==> src/rtl/shift_pkg.sv <==
// Shared types for the multi-cycle shift unit.
//   shift_op_e    : 3-bit operation code (PASS/SLL/SRL/SRA/ROL/ROR; 6 and 7 reserved)
//   shift_state_e : control FSM states (IDLE/SHIFT/DONE)
//   is_shift_op() : true for codes that actually move bits (SLL..ROR)
package shift_pkg;

    typedef enum logic [2:0] {
        OP_PASS = 3'd0,
        OP_SLL  = 3'd1,
        OP_SRL  = 3'd2,
        OP_SRA  = 3'd3,
        OP_ROL  = 3'd4,
        OP_ROR  = 3'd5
    } shift_op_e;

    typedef enum logic [1:0] {
        ST_IDLE  = 2'd0,
        ST_SHIFT = 2'd1,
        ST_DONE  = 2'd2
    } shift_state_e;

    function automatic logic is_shift_op(input logic [2:0] code);
        return (code >= 3'd1) && (code <= 3'd5);
    endfunction

endpackage

==> src/rtl/shift_step.sv <==
// Combinational single-step shifter: moves a DATA_WIDTH word by amt_i bits
// according to op_i. amt_i may equal DATA_WIDTH (rotates then return the
// input unchanged, logical shifts return zero).
//   data_i : operand
//   op_i   : shift_op_e code; PASS and reserved codes pass data through
//   amt_i  : shift distance, 0..DATA_WIDTH
//   data_o : shifted word
module shift_step
    import shift_pkg::*;
#(
    parameter int DATA_WIDTH = 32,
    parameter int AMT_W      = 6
) (
    input  logic [DATA_WIDTH-1:0] data_i,
    input  logic [2:0]            op_i,
    input  logic [AMT_W-1:0]      amt_i,
    output logic [DATA_WIDTH-1:0] data_o
);

    // Complementary distance for rotates; with amt_i==0 the opposite shift is
    // by the full width and contributes nothing.
    logic [AMT_W-1:0] inv_amt;
    assign inv_amt = AMT_W'(DATA_WIDTH) - amt_i;

    always_comb begin
        data_o = data_i;
        case (op_i)
            OP_SLL:  data_o = data_i << amt_i;
            OP_SRL:  data_o = data_i >> amt_i;
            OP_SRA:  data_o = DATA_WIDTH'($signed(data_i) >>> amt_i);
            OP_ROL:  data_o = (data_i << amt_i) | (data_i >> inv_amt);
            OP_ROR:  data_o = (data_i >> amt_i) | (data_i << inv_amt);
            default: data_o = data_i;
        endcase
    end

endmodule

==> src/rtl/multicycle_shift_unit.sv <==
// Multi-cycle shift/rotate unit. One operand is accepted, then shifted by up
// to STEP bits per clock until the requested amount is consumed; the result
// is then offered on the result channel.
//   clk, rst (async, active low), flush (sync abort)
//   op_valid/op_ready, op_code, op_shamt, op_data : request channel
//   res_valid/res_ready, res_data                 : result channel
//   dbg_state                                     : current FSM state
//
// Handshake: a transfer happens on a rising edge where valid and ready are
// both high. valid never depends on ready; the requester holds its payload
// until accepted, and res_data is held stable while res_valid is high and
// res_ready is low. flush wins over both channels in the same cycle.
module multicycle_shift_unit
    import shift_pkg::*;
#(
    parameter  int DATA_WIDTH = 32,
    parameter  int STEP       = 4,
    localparam int SHAMT_W    = $clog2(DATA_WIDTH)
) (
    input  logic                  clk,
    input  logic                  rst,
    input  logic                  flush,
    input  logic                  op_valid,
    output logic                  op_ready,
    input  logic [2:0]            op_code,
    input  logic [SHAMT_W-1:0]    op_shamt,
    input  logic [DATA_WIDTH-1:0] op_data,
    output logic                  res_valid,
    input  logic                  res_ready,
    output logic [DATA_WIDTH-1:0] res_data,
    output logic [1:0]            dbg_state
);

    // One extra bit so STEP itself (up to DATA_WIDTH) is representable.
    localparam int              REM_W  = SHAMT_W + 1;
    localparam logic [REM_W-1:0] STEP_R = REM_W'(STEP);

    shift_state_e          state_q, state_d;
    shift_op_e             op_q, op_d;
    logic [DATA_WIDTH-1:0] data_q, data_d;
    logic [REM_W-1:0]      rem_q, rem_d;
    logic [REM_W-1:0]      step_amt;
    logic [DATA_WIDTH-1:0] step_out;
    logic                  accept;

    assign step_amt  = (rem_q > STEP_R) ? STEP_R : rem_q;
    assign op_ready  = (state_q == ST_IDLE) | ((state_q == ST_DONE) & res_ready);
    assign accept    = op_valid & op_ready & ~flush;
    assign res_valid = (state_q == ST_DONE);
    assign res_data  = data_q;
    assign dbg_state = state_q;

    shift_step #(
        .DATA_WIDTH (DATA_WIDTH),
        .AMT_W      (REM_W)
    ) u_step (
        .data_i (data_q),
        .op_i   (op_q),
        .amt_i  (step_amt),
        .data_o (step_out)
    );

    always_comb begin
        state_d = state_q;
        op_d    = op_q;
        data_d  = data_q;
        rem_d   = rem_q;
        if (flush) begin
            state_d = ST_IDLE;
            rem_d   = '0;
        end else begin
            case (state_q)
                ST_SHIFT: begin
                    data_d = step_out;
                    rem_d  = rem_q - step_amt;
                    if (rem_q <= STEP_R) begin
                        state_d = ST_DONE;
                    end
                end
                ST_DONE: begin
                    if (res_ready) begin
                        state_d = ST_IDLE;
                    end
                end
                default: ;
            endcase
            // accept is only possible in IDLE or a consumed DONE, so it
            // never competes with the SHIFT update above.
            if (accept) begin
                data_d = op_data;
                op_d   = shift_op_e'(op_code);
                if ((op_shamt == '0) || !is_shift_op(op_code)) begin
                    state_d = ST_DONE;
                    rem_d   = '0;
                end else begin
                    state_d = ST_SHIFT;
                    rem_d   = {1'b0, op_shamt};
                end
            end
        end
    end

    always_ff @(posedge clk or negedge rst) begin
        if (!rst) begin
            state_q <= ST_IDLE;
            op_q    <= OP_PASS;
            data_q  <= '0;
            rem_q   <= '0;
        end else begin
            state_q <= state_d;
            op_q    <= op_d;
            data_q  <= data_d;
            rem_q   <= rem_d;
        end
    end

endmodule

==> config.mk <==
export PLATFORM = ihp-sg13g2
export DESIGN_NAME = multicycle_shift_unit
export DESIGN_NICKNAME = d
export VERILOG_FILES = /design/src/rtl/shift_pkg.sv /design/src/rtl/shift_step.sv /design/src/rtl/multicycle_shift_unit.sv
export SDC_FILE = /design/constraint.sdc
export NUM_CORES = 1
export LEC_CHECK = 0
export BUFFER_PORTS_ARGS = -buffer_cell sg13g2_buf_2
export CAP_MARGIN = 40
export CORE_MARGIN = 35
export CORE_UTILIZATION = 65
export CTS_BUF_LIST = sg13g2_buf_2
export CTS_CLUSTER_DIAMETER = 60
export DETAILED_ROUTE_END_ITERATION = 16
export HOLD_SLACK_MARGIN = 0.15
export PLACE_DENSITY = 0.91
export RECOVER_POWER = 100
export SLEW_MARGIN = 30
export SYNTH_ARGS = -nofsm -noshare
export SYNTH_HDL_FRONTEND = slang
export SYNTH_SLANG_ARGS = --single-unit
==> constraint.sdc <==
create_clock -name clk -period 3.7 [get_ports clk]
set_clock_uncertainty 0.15 [all_clocks]
set_input_delay 0 -clock clk [delete_from_list [all_inputs] [get_ports clk]]
set_output_delay 0 -clock clk [all_outputs]
set_load 0.02 [all_outputs]
==> reports/qor.txt <==
Synth Cell Area: 9155 um^2
Power Dens Cells: 278.6 nW/um^2
Clock root cell: buf_2
Setup TNS: 0 ns
Worst-case reg-to-reg path depth: 10
Post-route antenna net violation count: 0
Vias in the first global route: 6331
Area grow syn2layout: 21.07%
Row count: 30
Final Power: 3.088 mW
Crit Reg-Reg Startpoint: dbg_state[0]
Total gr overflow: 0
Worst-path maximum fanout: 8
DPL Wire Length: 19700 um
Worst setup path end: res_data[23]
Pins over their fanout limit: 0
Yosys top cell area share: 23.01%
Final number of max-transition violations: 0
Clock tree from TritonCTS: built
CP endpoint kind: flip-flop
Post-route non-filler standard cell count: 889
Yosys warns: 1
Largest net degree at the start of global routing: 9
Chip Width: 188.7 um
Syn avg cell area: 13.14 um^2
Req. time, crit path: 3.73 ns
Worst r2r dst: res_data[23]
Final worst path period need: 2.662 ns
Initial antenna violation count: 0
Register area: 2107 um^2
Drt wl/cell: 34.34 um
Final WL: 30530 um
Worst EP arrival: 2.69 ns
Nets: 931
Vias per cell: 7.794
Global-route wire length before repair: 45810 um
Final core utilization: 82.44%
# diodes: 0
Hold Crit Class: in -> reg
Max Cap Viol: 0
CP Class: reg -> reg
RD Place Congestion: 0.5351
Initial DRC Count: 845
R2R Setup Slk: 1.04 ns
Clk sink count: 43
Register bit total from synthesis: 43
Initial Util: 68.10%
Layout cell share with drive strength beyond 1: 6.749%
Fmax: 375.6 MHz
Synth cell types: 34
Post-CTS sizing: 0
Clk Latency, worst-skew pair: 0.30 ns
IO Pins: 81
Slew HR: 78.85%
Largest cells by area after synthesis: dfrbpq_1 (23%), mux2_1 (9.3%), o21ai_1 (8.1%)
Status: finished clean
Pleak: 242.4 nW
Clk pin slew, worst setup/hold paths: 0.10 ns
GRT Overall Usage: 11.01%
CTS buffer count: 9
Layout fillers: 508
DRT Pass-1 Iters: 5
Mapped Cells: 697
Post-route cell area: 11080 um^2
Hold-fix buffers, CTS: 96
Worst IR Drop VDD: 6.281 mV
Fin. Hold Viols: 0
Register area share after synthesis: 23.01%
Period utilization: 71.95%
Die area: 35600 um^2
Cell Count Post-Placement: 779
Post-DP Area: 9511 um^2
Multi-input logic area: 5801 um^2
CP startpoint: dbg_state[0]
Setup Fix Bufs, Post-CTS: 0
CP cell instances: buf_1 > nand2b_1 > nor3_1 > nor2_1 > nor2_1 > buf_1 > o21ai_1 > dlygate4sd3_1 > a22oi_1 > dlygate4sd3_1
Post-synthesis net count: 742
Slowest-stage cell, CP: dlygate4sd3_1
Die H: 188.7 um
RSZ-0062 raised after global routing: no
Worst slew pin tran: 0.5304 ns
Well-tap cell count: 0
Port Buffers: 80
Crit-path max cell delay: 0.40 ns
Maximum level of the CTS H-tree: 3
Clk buf depth: 2
Post-route DRC: 0
Synth area leader: dfrbpq_1
Via count: 6929
Final number of setup-violating endpoints: 0
CORE AREA: 13440 um^2
Element type at the critical path start: flip-flop
-- sequential cells by signal, indices dropped and copies added (netlist names) --
name,cells
rem_q,6
dbg_state,2
op_q,3
res_data,32
-- per-layer routing --
| layer | vias to the layer above | wire [um] | global-route usage [%] | part of all wire, % |
|---|---|---|---|---|
| Metal1 | 2909 | - | - | - |
| Metal2 | 3085 | 11910 | 26.30 | 39 |
| Metal3 | 862 | 12270 | 15.49 | 40 |
| Metal4 | 73 | 6076 | 3.732 | 20 |
| Metal5 | - | 277 | 0.01946 | 0.91 |
-- layout by cell type, fill, tap and decap left out, types with 2 or more instances in the layout --
master and instances:
nor3_1 18, dfrbpq_1 43, buf_2 53, nand2_1 87, a21o_1 11, buf_1 135, nor2_1 36, nor4_1 7
nand2b_1 24, nand3_1 24, o21ai_1 82, nor2_2 2, inv_1 26, nand3b_1 5, nand2_2 3, mux4_1 14
and2_1 16, dlygate4sd3_1 96, a221oi_1 28, mux2_1 47, or2_1 4, or3_1 2, and3_1 3, a21oi_1 69
nor2b_1 13, a22oi_1 33, nand4_1 5
-- power breakdown --
| group | internal, mW | switching, mW |
|---|---|---|
| logic | 0.789 | 1.06 |
| clock network | 0.0524 | 0.125 |
| registers | 0.872 | 0.190 |
-- synthesized netlist by cell type, drive strengths merged --
library cell	count
dfrbpq	43
buf	97
mux4	14
nand4	5
nor2b	13
a21o	11
nor4	8
a22oi	33
or3	2
a21oi	69
and2	16
or2	4
o21ai	82
mux2	47
inv	22
nand3b	5
nand3	24
nor2	38
nor3	18
nand2	90
a221oi	28
nand2b	24
and3	3
or4	1
-- cell families after synthesis --
group | Yosys count | synth area share (%)
AO/OA/AOI/OAI | 223 | 24.90
buffers and inverters | 119 | 13.22
flip-flops | 43 | 23.01
multiplexers | 61 | 15.14
AND/OR/NAND/NOR | 251 | 23.72
-- final cells by class --
type | instances | share of cell area [%]
multi-input cells | 535 | 52.33
repair buffers | 275 | 26.58
inverters | 22 | 1.097
clock inverters | 5 | 0.2455
flip-flops and latches | 43 | 19.00
clock buffers | 9 | 0.7366
-- worst max-delay path, delay by kind of cell (launching register included) --
kind            cells  cell delay (ns)
buf+inv             4             1.18
simple gates        4             0.80
flops               1             0.24
compound gates      2             0.17
-- through the flow --
step | setup slack [ns] | hold slack (ns)
after floorplan | 2.282 | -0.05443
after global placement | 1.860 | 0.02308
after detailed placement | 1.782 | 0.02301
after CTS | 1.393 | 0.1506
after global routing | 0.9225 | 0.1515
final | 1.038 | 0.1586
-- worst min-delay path by stage --
stage                   endpoint  cells after the start         from  slack, ns
floorplan           dbg_state[0]                      0          rst      -0.05
global placement         op_q[0]                      3   op_code[0]       0.02
detailed placement       op_q[0]                      3   op_code[0]       0.02
CTS                 res_data[13]                      4  op_data[13]       0.15
global route        res_data[16]                      4  op_data[16]       0.15
finish              res_data[16]                      4  op_data[16]       0.16
Power figures use the tool's default switching activity.
